--- config.mk ---
export PLATFORM = ihp-sg13g2
export DESIGN_NAME = op_mode_commit_ctrl
export DESIGN_NICKNAME = d
export VERILOG_FILES = /design/src/rtl/op_mode_commit_ctrl.sv
export SDC_FILE = /design/constraint.sdc
export NUM_CORES = 1
export LEC_CHECK = 0
export BUFFER_PORTS_ARGS = -buffer_cell sg13g2_buf_2
export CORE_MARGIN = 20
export CORE_UTILIZATION = 55
export CTS_BUF_LIST = sg13g2_buf_16
export CTS_CLUSTER_DIAMETER = 100
export DETAILED_ROUTE_END_ITERATION = 8
export HOLD_SLACK_MARGIN = 0.05
export PLACE_DENSITY = 0.87
export SYNTH_ARGS = -nofsm -noshare
export SYNTH_HDL_FRONTEND = slang
export SYNTH_SLANG_ARGS = --single-unit
--- constraint.sdc ---
create_clock -name clk -period 2.9 [get_ports clk]
set_input_delay 0.58 -clock clk [delete_from_list [all_inputs] [get_ports clk]]
set_output_delay 0.58 -clock clk [all_outputs]
set_load 0.02 [all_outputs]
--- src/rtl/op_mode_commit_ctrl.sv ---
// Confirm-button commit controller: synchronises and debounces the button, decodes the
// switch mode code on a press and hands the committed mode to the datapath via req/ack.
module op_mode_commit_ctrl #(
  parameter int unsigned SW_WIDTH        = 8,
  parameter int unsigned CODE_LSB        = 0,
  parameter int unsigned CODE_WIDTH      = 3,
  parameter int unsigned NUM_MODES       = 4,
  parameter int unsigned DEBOUNCE_CYCLES = 1000
) (
  input  logic                clk,
  input  logic                rst,
  input  logic [SW_WIDTH-1:0] switches,
  input  logic                confirm_btn,
  input  logic                calc_busy,
  output logic [2:0]          op_mode,
  output logic [2:0]          calc_type,
  output logic                mode_valid,
  output logic                cfg_req,
  input  logic                cfg_ack,
  output logic                invalid_code,
  output logic                lock_err
);

  localparam int unsigned CNT_W = $clog2(DEBOUNCE_CYCLES + 1);

  // op_mode_t / calc_type_t encodings shared with the matrix datapath
  localparam logic [2:0] OP_SINGLE       = 3'd0;
  localparam logic [2:0] OP_DOUBLE       = 3'd1;
  localparam logic [2:0] OP_SCALAR       = 3'd2;
  localparam logic [2:0] CALC_TRANSPOSE  = 3'd0;
  localparam logic [2:0] CALC_ADD        = 3'd1;
  localparam logic [2:0] CALC_MUL        = 3'd2;
  localparam logic [2:0] CALC_SCALAR_MUL = 3'd3;

  typedef enum logic [0:0] {
    S_IDLE = 1'b0,
    S_REQ  = 1'b1
  } state_t;

  logic [SW_WIDTH-1:0]   sw_meta_q;
  logic [SW_WIDTH-1:0]   sw_sync_q;
  logic                  btn_meta_q;
  logic                  btn_sync_q;
  logic                  btn_prev_q;
  logic                  btn_stable_q;
  logic                  btn_stable_d;
  logic                  btn_stable_prev_q;
  logic [CNT_W-1:0]      deb_cnt_q;
  logic [CNT_W-1:0]      deb_cnt_d;
  logic                  press_c;
  logic [CODE_WIDTH-1:0] code_c;
  logic                  code_ok_c;
  logic [2:0]            dec_op_c;
  logic [2:0]            dec_calc_c;
  logic                  sw_sync_unused;

  state_t     state_q, state_d;
  logic [2:0] op_mode_q, op_mode_d;
  logic [2:0] calc_type_q, calc_type_d;
  logic       mode_valid_q, mode_valid_d;
  logic       cfg_req_q, cfg_req_d;
  logic       invalid_code_q, invalid_code_d;
  logic       lock_err_q, lock_err_d;

  // Two-flop synchronisers for the raw switch bus and the button
  always_ff @(posedge clk) begin
    if (rst) begin
      sw_meta_q  <= '0;
      sw_sync_q  <= '0;
      btn_meta_q <= 1'b0;
      btn_sync_q <= 1'b0;
    end else begin
      sw_meta_q  <= switches;
      sw_sync_q  <= sw_meta_q;
      btn_meta_q <= confirm_btn;
      btn_sync_q <= btn_meta_q;
    end
  end

  // Count only while the synchronised level differs from the stable level and has not moved
  always_comb begin
    deb_cnt_d    = '0;
    btn_stable_d = btn_stable_q;
    if ((btn_sync_q != btn_stable_q) && (btn_sync_q == btn_prev_q)) begin
      if (deb_cnt_q + CNT_W'(1) == CNT_W'(DEBOUNCE_CYCLES)) begin
        btn_stable_d = btn_sync_q;
      end else begin
        deb_cnt_d = deb_cnt_q + CNT_W'(1);
      end
    end
  end

  always_ff @(posedge clk) begin
    if (rst) begin
      btn_prev_q        <= 1'b0;
      btn_stable_q      <= 1'b0;
      btn_stable_prev_q <= 1'b0;
      deb_cnt_q         <= '0;
    end else begin
      btn_prev_q        <= btn_sync_q;
      btn_stable_q      <= btn_stable_d;
      btn_stable_prev_q <= btn_stable_q;
      deb_cnt_q         <= deb_cnt_d;
    end
  end

  assign press_c        = btn_stable_q & ~btn_stable_prev_q;
  assign code_c         = sw_sync_q[CODE_LSB +: CODE_WIDTH];
  assign code_ok_c      = (32'(code_c) < NUM_MODES);
  assign sw_sync_unused = ^sw_sync_q;

  // Mode code decode
  always_comb begin
    dec_op_c   = OP_SINGLE;
    dec_calc_c = CALC_TRANSPOSE;
    case (32'(code_c))
      32'd1: begin
        dec_op_c   = OP_DOUBLE;
        dec_calc_c = CALC_ADD;
      end
      32'd2: begin
        dec_op_c   = OP_DOUBLE;
        dec_calc_c = CALC_MUL;
      end
      32'd3: begin
        dec_op_c   = OP_SCALAR;
        dec_calc_c = CALC_SCALAR_MUL;
      end
      default: begin
        dec_op_c   = OP_SINGLE;
        dec_calc_c = CALC_TRANSPOSE;
      end
    endcase
  end

  // Commit FSM: presses are only honoured in S_IDLE with the datapath free
  always_comb begin
    state_d        = state_q;
    op_mode_d      = op_mode_q;
    calc_type_d    = calc_type_q;
    mode_valid_d   = mode_valid_q;
    cfg_req_d      = cfg_req_q;
    invalid_code_d = 1'b0;
    lock_err_d     = 1'b0;
    case (state_q)
      S_IDLE: begin
        if (press_c) begin
          if (calc_busy) begin
            lock_err_d = 1'b1;
          end else if (!code_ok_c) begin
            invalid_code_d = 1'b1;
          end else begin
            op_mode_d    = dec_op_c;
            calc_type_d  = dec_calc_c;
            mode_valid_d = 1'b1;
            cfg_req_d    = 1'b1;
            state_d      = S_REQ;
          end
        end
      end
      S_REQ: begin
        if (cfg_ack) begin
          cfg_req_d = 1'b0;
          state_d   = S_IDLE;
        end
        if (press_c) begin
          lock_err_d = 1'b1;
        end
      end
      default: begin
        cfg_req_d = 1'b0;
        state_d   = S_IDLE;
      end
    endcase
  end

  always_ff @(posedge clk) begin
    if (rst) begin
      state_q        <= S_IDLE;
      op_mode_q      <= OP_SINGLE;
      calc_type_q    <= CALC_TRANSPOSE;
      mode_valid_q   <= 1'b0;
      cfg_req_q      <= 1'b0;
      invalid_code_q <= 1'b0;
      lock_err_q     <= 1'b0;
    end else begin
      state_q        <= state_d;
      op_mode_q      <= op_mode_d;
      calc_type_q    <= calc_type_d;
      mode_valid_q   <= mode_valid_d;
      cfg_req_q      <= cfg_req_d;
      invalid_code_q <= invalid_code_d;
      lock_err_q     <= lock_err_d;
    end
  end

  assign op_mode      = op_mode_q;
  assign calc_type    = calc_type_q;
  assign mode_valid   = mode_valid_q;
  assign cfg_req      = cfg_req_q;
  assign invalid_code = invalid_code_q;
  assign lock_err     = lock_err_q;

endmodule

# Yosys cells after proc, flatten, opt, wreduce, memory -nomap -nowiden
# Cells that the tools add are included.
[word_totals]
input_bits = 13
output_inout_bits = 10
reg_bits = 32
elab_cells = 57
[op_classes]
muxes = 17
eq_ne = 10
addsub = 1
reduce_logical = 7
n_lt_le_gt_ge = 1
bitwise = 6
[op_table]
columns = ["op", "n"]
rows = [
  ["two-way mux 1 bit", 12],
  ["adder 10 x 1 -> 10 bit (second input constant)", 1],
  ["== test 10 bit (second input constant)", 1],
  ["!= test 2 bit (second input constant)", 4],
  ["AND reduction 4 bit", 2],
  ["== test 3 x 2 -> 1 bit (second input constant)", 2],
  ["one-hot mux 1 bit (2 select lines)", 3],
  ["one-hot mux 2 bit (3 select lines)", 1],
  ["NOT 1 bit", 5],
  ["one-hot mux 2 bit (2 select lines)", 1],
  ["OR reduction 4 bit", 1],
  ["== test 3 x 1 -> 1 bit (second input constant)", 1],
  ["less-than comparator 3 bit (second input constant)", 1],
  ["OR reduction 3 bit", 1],
  ["AND reduction 2 bit", 1],
  ["OR reduction 2 bit", 1],
  ["AND 1 bit", 1],
  ["== test 1 bit", 1],
  ["logical AND 1 bit", 1],
  ["!= test 1 bit", 1],
]

# Depth between registers and ports, before layout
# Gate-level depths: netlist of the first run.
[depth]
word_depth = 5
depth_mapped = 5
ltp_nobuf = 4

# Worst setup path before layout of the first run
# OpenSTA, ideal clock, no wires.
[synth_timing]
path_kind = "input-to-reg"
start = "input calc_busy"
end = "register cfg_req_q (netlist: cfg_req)"
slack_ns = 1.718
path_buffers = 0
arrival_ns = 1.044
setup_time_ns = 0.138
required_time_ns = 2.762
path_stages = 3
cell_sequence = "nor4_2 > nand2_2 > a221oi_1"
[synth_via]
elab_chain_len = 2
[synth_lines]
columns = ["item", "line_no", "source"]
rows = [
  ["start, declared", "14", "input logic calc_busy,"],
  ["!= test 2 bit (no line)", "--", ""],
  ["AND reduction 4 bit (no line)", "--", ""],
  ["end signal, assigned", "191", "cfg_req_q <= cfg_req_d;"],
  ["end, declared", "61", "logic cfg_req_q, cfg_req_d;"],
]
# No other way between the ends.
# A chain may end at the register's enable or synchronous reset.

# Final worst setup path of the first run
# Same ends and word-level chain as after synthesis.

==> impl_summary.txt, run 1 <==
----------------------------------------------------
[Global routing]
  Wire length of the first global-routing pass ... about 5700 um
  Maximum number of pins on one net before global-route repair ... 9
  Vias in the first global route ... around 930
  Initial antenna violation count ... 0
  Gr usage total ... 0.0500
  Total grt overflow ... 0

[Hold path]
  Worst Hold Class ... flop to flop

[Route]
  1st-iter DRT viols ... 42
  Number of nets still failing antenna checks after routing ... 0
  Remaining routing DRC violations ... 0
  Via density per instance ... between 5 and 6
  WL/cell ... between 20 and 25 um
  Routed WL ... about 3500 um
  Number of vias after detailed routing ... slightly below 900
  Number of detailed-route iterations in the first pass ... 4

[Yosys]
  FF+latch count, synth ... 30
  Area of the mapped netlist ... ~2300 um^2
  Proportion of synthesized area in mux cells ... 0.00779
  Area share of and/or/nand/nor cells after synthesis ... 0.218
  Synthesized area per cell ... 19.6 um^2
  Synthesized instance count ... approximately 120
  Xor and xnor area share after synthesis ... 0.0561
  Main combinational cell family by area after synthesis ... simple AND/OR/NAND/NOR gates
  Number of unique standard cell types used by synthesis ... 28
  Complex-gate fraction of the synthesized area ... 0.0522
  Predominant post-synthesis flop cell ... sg13g2_dfrbpq_1
  Count of warnings emitted by yosys ... 1
  Sequential-to-total area share from yosys stat ... 0.631

[Floorplan]
  Vert. Die Dim ... 105 um
  Tapcell count ... 0
  Number of rows created at floorplan ... 16
  I/O pin cnt ... 23
  Core Area ... about 4000 um^2
  Initial Util ... 0.594
  Die ar. ... between 10000 and 15000 um^2
  Die width ... 105 um

[CTS]
  Max Buffers Root-to-Sink ... 2
  Post-cts resize count ... 0
  Clock-pin slew of the registers on the worst-case setup and hold paths ... ~0.02 ns
  CTS tree ... done
  Number of sinks handled by clock tree synthesis ... 30
  Master cell of the clock root buffer ... sg13g2_buf_16
  Clock Latency Late Sink ... 0.16 ns
  Number of buffers added by the clock tree synthesis step ... 9
  Setup repair bufs after CTS ... 0
  Number of hold buffers added after CTS ... 0
  H-Tree Level Count ... 3

[Final layout]
  Final std cells w/o fill ... roughly 170
  Fraction of layout instances using a drive strength above 1 ... 0.168
  Antenna diode instance count ... 0
  Top library cells by usage in the layout, fill and taps aside ... 30 x sg13g2_dfrbpq_1, 30 x sg13g2_tiehi, 15 x sg13g2_buf_2
  Non-Filler Cell Area, Final ... 3080 um^2
  # fillers ... about 150
  Final Net Count ... roughly 190
  Area added between synthesis and finish ... 32.5%

[STA]
  Final Slew Violations ... 0
  Maximum clock skew at final layout ... around 0.0024 ns
  Crit path time final ... roughly 1.2 ns
  Setup total negative slack ... 0 ns
  Headroom to the max-slew limit ... 0.898
  Final critical-path share of the clock period ... 0.413
  Setup-failing EPs final ... 0
  Final Hold Fails ... 0
  Setup repair after global routing missed its margin ... false
  Timing-limited maximum frequency ... about 840 MHz
  Number of max-fanout violations in the final report ... 0
  Post-route worst setup slack ... 1.70 ns
  Actual slew at the worst max-slew pin ... ~0.26 ns
  Minimum hold slack ... 0.253 ns

[Power and ir drop]
  Cell Pwr Density ... 385 nW/um^2
  Max IR drop VDD ... about 4.6 mV
  Cell leakage power ... 77.5 nW

[Placed design]
  Final weighted congestion in routability-driven placement ... slightly below 0.5
  Number of cells after detailed placement ... roughly 160
  Number of buffers inserted by port buffering ... 15
  HPWL reported at the end of detailed placement ... between 2000 and 2500 um
  Area of placed instances ... between 2000 and 3000 um^2
  Worst setup slack before clock tree synthesis ... approximately 1.6 ns

[Critical path]
  Worst Setup End Kind ... flop
  Arrival time worst endpoint ... 1.21 ns
  CP startpoint kind ... primary input
  Critical path class ... primary input to flop
  Worst-path fanout max ... 7
  Worst path required time ... 2.92 ns

[Flow run]
  Number of max-cap violations ... 0

[Status]
  Result of the run ... completed

----------------------------------------------------
report_power, final:
part / internal [W] / total (W) / switching (W)
combinational: 0.00000703 / 0.0000185 / 0.0000114
clock: 0.000451 / 0.000600 / 0.000149
sequential: 0.000567 / 0.000569 / 0.00000177
total: 0.00103 / 0.00119 / 0.000162
layer usage:
metal / vias up / routed length [um] / share of wire / track usage
Metal1: 494 / - / - / -
Metal3: 17 / 1310 / 0.37 / 0.0650
Metal5: - / 0 / 0 / 0
Metal4: 0 / 139 / 0.039 / 0
Metal2: 377 / 2080 / 0.59 / 0.146
layout make-up:
class | instances | area [um^2] | share of cell area
clock buffers | 9 | 408 | 0.132
clock inverters | 2 | 10.9 | 0.00353
flip-flops and latches | 30 | 1470 | 0.476
tie cells | 32 | 232 | 0.0753
multi-input cells | 77 | 778 | 0.252
repair buffers | 18 | 158 | 0.0512
inverters | 5 | 27.2 | 0.00882
final timing paths:
kind,start,endpoint,slack (ns),cells after the start
worst max-delay path,calc_busy,cfg_req,1.70,4
worst min-delay path,sw_meta_q[0],sw_sync_q[0],0.25,1
worst max register to register,deb_cnt_q[6],btn_stable_q,1.80,4
worst min register to register,sw_meta_q[0],sw_sync_q[0],0.25,1
registers in the layout, summed over array words and instances, names as in the netlist:
name and flops:
cfg_req 1, btn_stable_prev_q 1, deb_cnt_q 10, state_q 1, sw_sync_q 3, invalid_code 1
mode_valid 1, lock_err 1, btn_meta_q 1, btn_sync_q 1, calc_type 2, op_mode 2
sw_meta_q 3, btn_stable_q 1, btn_prev_q 1
Yosys cell counts (2+ instances only):
cell type        instances  share of area
sg13g2_nand4_1           3          0.014
sg13g2_nand3_1           4          0.016
sg13g2_nand2b_1          4          0.016
sg13g2_a21oi_1           7          0.027
sg13g2_xor2_1            7          0.044
sg13g2_nor3_1            4          0.016
sg13g2_nor2_1           12          0.037
sg13g2_inv_1             5          0.012
sg13g2_nor2b_1          12          0.047
sg13g2_nand2_1           8          0.025
sg13g2_o21ai_1           2         0.0078
sg13g2_nor4_2            2          0.019
sg13g2_dfrbpq_1         30           0.63
sg13g2_xnor2_1           2          0.012
sg13g2_buf_1             4          0.012
logic make-up after synthesis:
group                     count (synthesis)
xor gates and xnor gates                  9
AOI/OAI and AO/OA                        12
DFF                                      30
other                                     2
buffers and inverters                    10
muxes                                     1
and+or+nand+nor                          55
metrics by stage:
step	utilization	total power, W
2_1_floorplan	-	0.000585
3_3_place_gp	0.680	0.000589
5_1_grt	0.787	0.00121
3_5_place_dp	0.680	0.000589
4_1_cts	0.787	0.00119
6_report	0.787	0.00119
critical path: stages:
cell and delay (ns):
sg13g2_buf_2 0.07, sg13g2_nor4_2 0.25, sg13g2_nand2_2 0.17, sg13g2_a221oi_1 0.14
Note: power is estimated with default switching activity, not from simulation.
==> run 2, diff against run 1 <==
--- a/config.mk
+++ b/config.mk
@@ -5,6 +5,7 @@
 export SDC_FILE = /design/constraint.sdc
 export NUM_CORES = 1
 export LEC_CHECK = 0
+export ABC_AREA = 1
 export BUFFER_PORTS_ARGS = -buffer_cell sg13g2_buf_2
 export CORE_MARGIN = 20
 export CORE_UTILIZATION = 55
==> constraint.sdc (replaced) <==
create_clock -name clk -period 1.2 [get_ports clk]
set_input_delay 0.24 -clock clk [delete_from_list [all_inputs] [get_ports clk]]
set_output_delay 0.24 -clock clk [all_outputs]
set_load 0.02 [all_outputs]
==> run 2 against run 1 <==
Compared with the run above:
- the flow now finishes with violations (setup timing)
- sequential cell count unchanged
- largest cell class unchanged
- synthesized cell count increased by 12%
- critical endpoint is now btn_stable_q
- register-to-register slack got worse by 2.1 ns
- highest routed layer is now Metal5
- critical path type is now flop to flop
==> impl_summary.txt, run 2 <==
----------------------------------------------------
[Status]
  Result of the run ... finished, violations left (was completed)
  Violations in the final reports ... setup timing

[Power and ir drop]
  Total power draw ... 0.00289 W (was 0.00119 W)
  Max IR drop VDD ... 6.19 mV (was 4.64 mV)
  Cell Pwr Density ... 829 nW/um^2 (was 385 nW/um^2)
  Cell leakage power ... 64.5 nW (was 77.5 nW)

[CTS]
  Number of hold buffers added after CTS ... 0 (unchanged)
  H-Tree Level Count ... 3 (unchanged)
  Max Buffers Root-to-Sink ... 2 (unchanged)
  Clock-pin slew of the registers on the worst-case setup and hold paths ... 0.02 ns (about the same)
  Number of sinks handled by clock tree synthesis ... 30 (unchanged)
  Clock Latency Late Sink ... 0.16 ns (about the same)
  Master cell of the clock root buffer ... sg13g2_buf_16 (unchanged)
  Number of buffers added by the clock tree synthesis step ... 9 (unchanged)
  CTS tree ... done (unchanged)

[Global routing]
  Initial antenna violation count ... 0 (unchanged)
  Vias in the first global route ... 1278 (was 925)
  Wire length of the first global-routing pass ... 8500 um (was 5720 um)
  Maximum number of pins on one net before global-route repair ... 9 (unchanged)
  Total grt overflow ... 0 (unchanged)
  Gr usage total ... 0.0748 (was 0.0500)

[STA]
  Setup total negative slack ... -2.78 ns (was 0 ns)
  Headroom to the max-slew limit ... 0.917 (was 0.898)
  Final Hold Fails ... 0 (unchanged)
  Actual slew at the worst max-slew pin ... 0.208 ns (was 0.256 ns)
  Maximum clock skew at final layout ... 0.00363 ns (was 0.00244 ns)
  Minimum hold slack ... 0.239 ns (was 0.253 ns)
  Post-route worst setup slack ... -0.311 ns (was 1.70 ns)
  Setup-failing EPs final ... 11 (was 0)
  Timing-limited maximum frequency ... 662 MHz
  Crit path time final ... roughly 1.5 ns
  Setup repair after global routing missed its margin ... true (was false)
  Final critical-path share of the clock period ... 1.26
  Final Slew Violations ... 0 (unchanged)
  Number of max-fanout violations in the final report ... 0 (unchanged)

[Route]
  Number of detailed-route iterations in the first pass ... 4 (unchanged)
  WL/cell ... 29.0 um (was 20.4 um)
  Metal2 WL ... 3060 um (was 2080 um)
  Number of vias after detailed routing ... 1333 (was 888)
  Routed length on Metal4 ... 879 um (was 139 um)
  1st-iter DRT viols ... 153 (was 42)
  Remaining routing DRC violations ... 0 (unchanged)
  Via density per instance ... 6.14 (was 5.13)
  Total Metal3 wirelength after detailed routing ... 2320 um (was 1310 um)
  Routed WL ... 6300 um (was 3530 um)
  Number of nets still failing antenna checks after routing ... 0 (unchanged)

[Final layout]
  Multi-input gate area in the final layout ... 869 um^2 (was 778 um^2)
  Antenna diode instance count ... 0 (unchanged)
  Area added between synthesis and finish ... 47.1% (was 32.5%)
  # fillers ... 90 (was 146)
  Largest register by flop count ... deb_cnt_q (unchanged)
  Top library cells by usage in the layout, fill and taps aside ... 30 x sg13g2_tiehi, 29 x sg13g2_dfrbpq_1, 26 x sg13g2_buf_1 (was 30 x sg13g2_dfrbpq_1, 30 x sg13g2_tiehi, 15 x sg13g2_buf_2)
  Final std cells w/o fill ... 217 (was 173)
  Fraction of layout instances using a drive strength above 1 ... 0.258 (was 0.168)
  Most common cell after layout, fill and taps aside ... sg13g2_tiehi
  Largest register FFs ... 10 (unchanged)
  Top Registers ... deb_cnt_q: 10 flops, sw_meta_q: 3 flops, sw_sync_q: 3 flops (unchanged)
  Final Net Count ... 230 (was 186)
  Total area of sequential cells ... 1470 um^2 (about the same)
  Final core area utilization ... 0.884 (was 0.787)

[Yosys]
  Share of the synthesized area in the top cell type ... 0.620 (was 0.631)
  Synthesized instance count ... 133 (was 119)
  Area share of and/or/nand/nor cells after synthesis ... 0.252 (was 0.218)
  Main combinational cell family by area after synthesis ... simple AND/OR/NAND/NOR gates (unchanged)
  Count of warnings emitted by yosys ... 1 (unchanged)
  Cell types with the highest counts after synthesis ... 30 x sg13g2_dfrbpq_1, 16 x sg13g2_inv_1, 14 x sg13g2_nor3_1 (was 30 x sg13g2_dfrbpq_1, 12 x sg13g2_nor2_1, 12 x sg13g2_nor2b_1)
  Yosys top cell by area ... sg13g2_dfrbpq_1 (unchanged)
  Sequential-to-total area share from yosys stat ... 0.620 (was 0.631)
  Number of unique standard cell types used by synthesis ... 22 (was 28)
  Area of the mapped netlist ... 2370 um^2 (was 2330 um^2)
  Predominant post-synthesis flop cell ... sg13g2_dfrbpq_1 (unchanged)
  Xor and xnor area share after synthesis ... 0.0367 (was 0.0561)
  Synthesized area per cell ... 17.8 um^2 (was 19.6 um^2)
  Cell with the most instances after synthesis ... sg13g2_dfrbpq_1 (unchanged)
  Dominant cells by area after synthesis ... sg13g2_dfrbpq_1 62%, sg13g2_nor3_1 5.4%, sg13g2_nor2b_1 3.8%, sg13g2_inv_1 3.7%, sg13g2_xnor2_1 3.7% (was sg13g2_dfrbpq_1 63%, sg13g2_nor2b_1 4.7%, sg13g2_xor2_1 4.4%, sg13g2_nor2_1 3.7%, sg13g2_a21oi_1 2.7%)
  FF+latch count, synth ... 30 (unchanged)
  Complex-gate fraction of the synthesized area ... 0.0329 (was 0.0522)
  Proportion of synthesized area in mux cells ... 0 (was 0.00779)

[Critical path]
  Arrival time worst endpoint ... 1.54 ns (was 1.21 ns)
  Worst path max stage delay ... 0.22 ns (was 0.25 ns)
  Startpoint of the most critical register-to-register path ... deb_cnt_q[1] (was deb_cnt_q[6])
  Worst-path fanout max ... 4 (was 7)
  Worst R2R Setup Slack ... -0.31 ns (was 1.80 ns)
  Critical path's slowest cell ... sg13g2_xnor2_1 (was sg13g2_nor4_2)
  Cell depth of the worst flop-to-flop path ... 10 (was 4)
  Critical path class ... flop to flop (was primary input to flop)
  Chain of cells forming the critical path ... nand2_2, nor3_2, buf_1, nand4_1, xnor2_1, nor2b_1, nand3_1, nand2_2, nand2_2, nor2b_2 (was buf_2, nor4_2, nand2_2, a221oi_1)
  Crit Reg-Reg Endpoint ... btn_stable_q (unchanged)
  Worst Setup End Kind ... flop (unchanged)
  CP startpoint kind ... flop (was primary input)
  Worst path required time ... 1.23 ns (was 2.92 ns)
  Top cell by count, worst path ... sg13g2_nand2_2

[Placed design]
  Number of cells after detailed placement ... 190 (was 162)
  Number of buffers inserted by port buffering ... 15 (unchanged)
  Final weighted congestion in routability-driven placement ... 0.480 (was 0.490)
  HPWL reported at the end of detailed placement ... 2560 um (was 2400 um)

[Floorplan]
  Tapcell count ... 0 (unchanged)
  Number of rows created at floorplan ... 16 (unchanged)
  Die width ... 106 um (was 105 um)
  Core Area ... 3950 um^2 (was 3920 um^2)
  I/O pin cnt ... 23 (unchanged)
  Vert. Die Dim ... 106 um (was 105 um)
  Die ar. ... 11200 um^2 (was 11000 um^2)
  Initial Util ... 0.601 (was 0.594)

[Hold path]
  Worst hold path stage count ... 2 (was 1)
  Worst Hold Launch ... confirm_btn (was sw_meta_q[0])
  End of the worst hold path ... btn_meta_q (was sw_sync_q[0])
  Worst Hold Class ... primary input to flop (was flop to flop)

[Flow run]
  Number of max-cap violations ... 0 (unchanged)

----------------------------------------------------
[run 2: cell count changes in the layout (fill, tap and decap cells not counted), moves of 5 or more]
cell	before	now
sg13g2_buf_1	3	26
sg13g2_inv_1	7	15
sg13g2_inv_2	0	5
sg13g2_nand2_2	1	6
sg13g2_nor3_2	0	12
sg13g2_xor2_1	7	0
[run 2: how the worst max path moves through the flow]
stage                  from      endpoint
2_1_floorplan  deb_cnt_q[0]  deb_cnt_q[7]
3_3_place_gp   deb_cnt_q[1]  btn_stable_q
3_5_place_dp   deb_cnt_q[1]  btn_stable_q
4_1_cts        deb_cnt_q[1]  btn_stable_q
5_1_grt        deb_cnt_q[1]  btn_stable_q
6_report       deb_cnt_q[1]  btn_stable_q
[run 2: logic make-up (layout without fill, tap and decap cells)]
| logic type | Yosys count | in the layout |
|---|---|---|
| flip-flops | 30 | 30 |
| XOR/XNOR | 6 | 6 |
| AO/OA/AOI/OAI | 8 | 8 |
| buffers and inverters | 21 | 75 |
| other | 2 | 32 |
| AND/OR/NAND/NOR | 66 | 66 |
[run 2: metrics by stage]
stage	area, um^2	setup slack [ns]
after floorplan	2590	0.0239
after global placement	2830	0.0130
after detailed placement	2830	-0.0478
after CTS	3370	-0.115
after global routing	3490	-0.354
final	3490	-0.311
[run 2: critical path, delay by kind of cell, from the launching register on]
kind,cells,cell delay [ns]
flip-flops,1,0.19
buffers and inverters,1,0.12
XOR/XNOR,1,0.22
AND/OR/NAND/NOR,8,0.88
[run 2: area by class of cell]
type                            instances  share of cell area
Clock buffer                            9               0.117
Clock inverter                          2             0.00312
Inverter                               18              0.0307
Multi-Input combinational cell         80               0.249
Sequential cell                        30               0.422
Tie cell                               32              0.0666
Timing Repair Buffer                   46               0.112
[run 2: where the power goes]
group	switching (W)	internal, W
Sequential	0.00000447	0.00137
Clock	0.000380	0.00109
Combinational	0.0000323	0.0000146
Total	0.000417	0.00248
[run 2: per-layer routing]
metal   GRT usage  vias up  part of all wire
Metal1          -      589                 -
Metal2      0.200      615              0.49
Metal3     0.0959      123              0.37
Metal4     0.0205        6              0.14
Metal5          0        -            0.0059
[run 2: what timing repair did]
item	CTS	global route
setup endpoints to repair	11	16
setup buffers	7	11
pin swaps	6	7
resized for setup	11	12
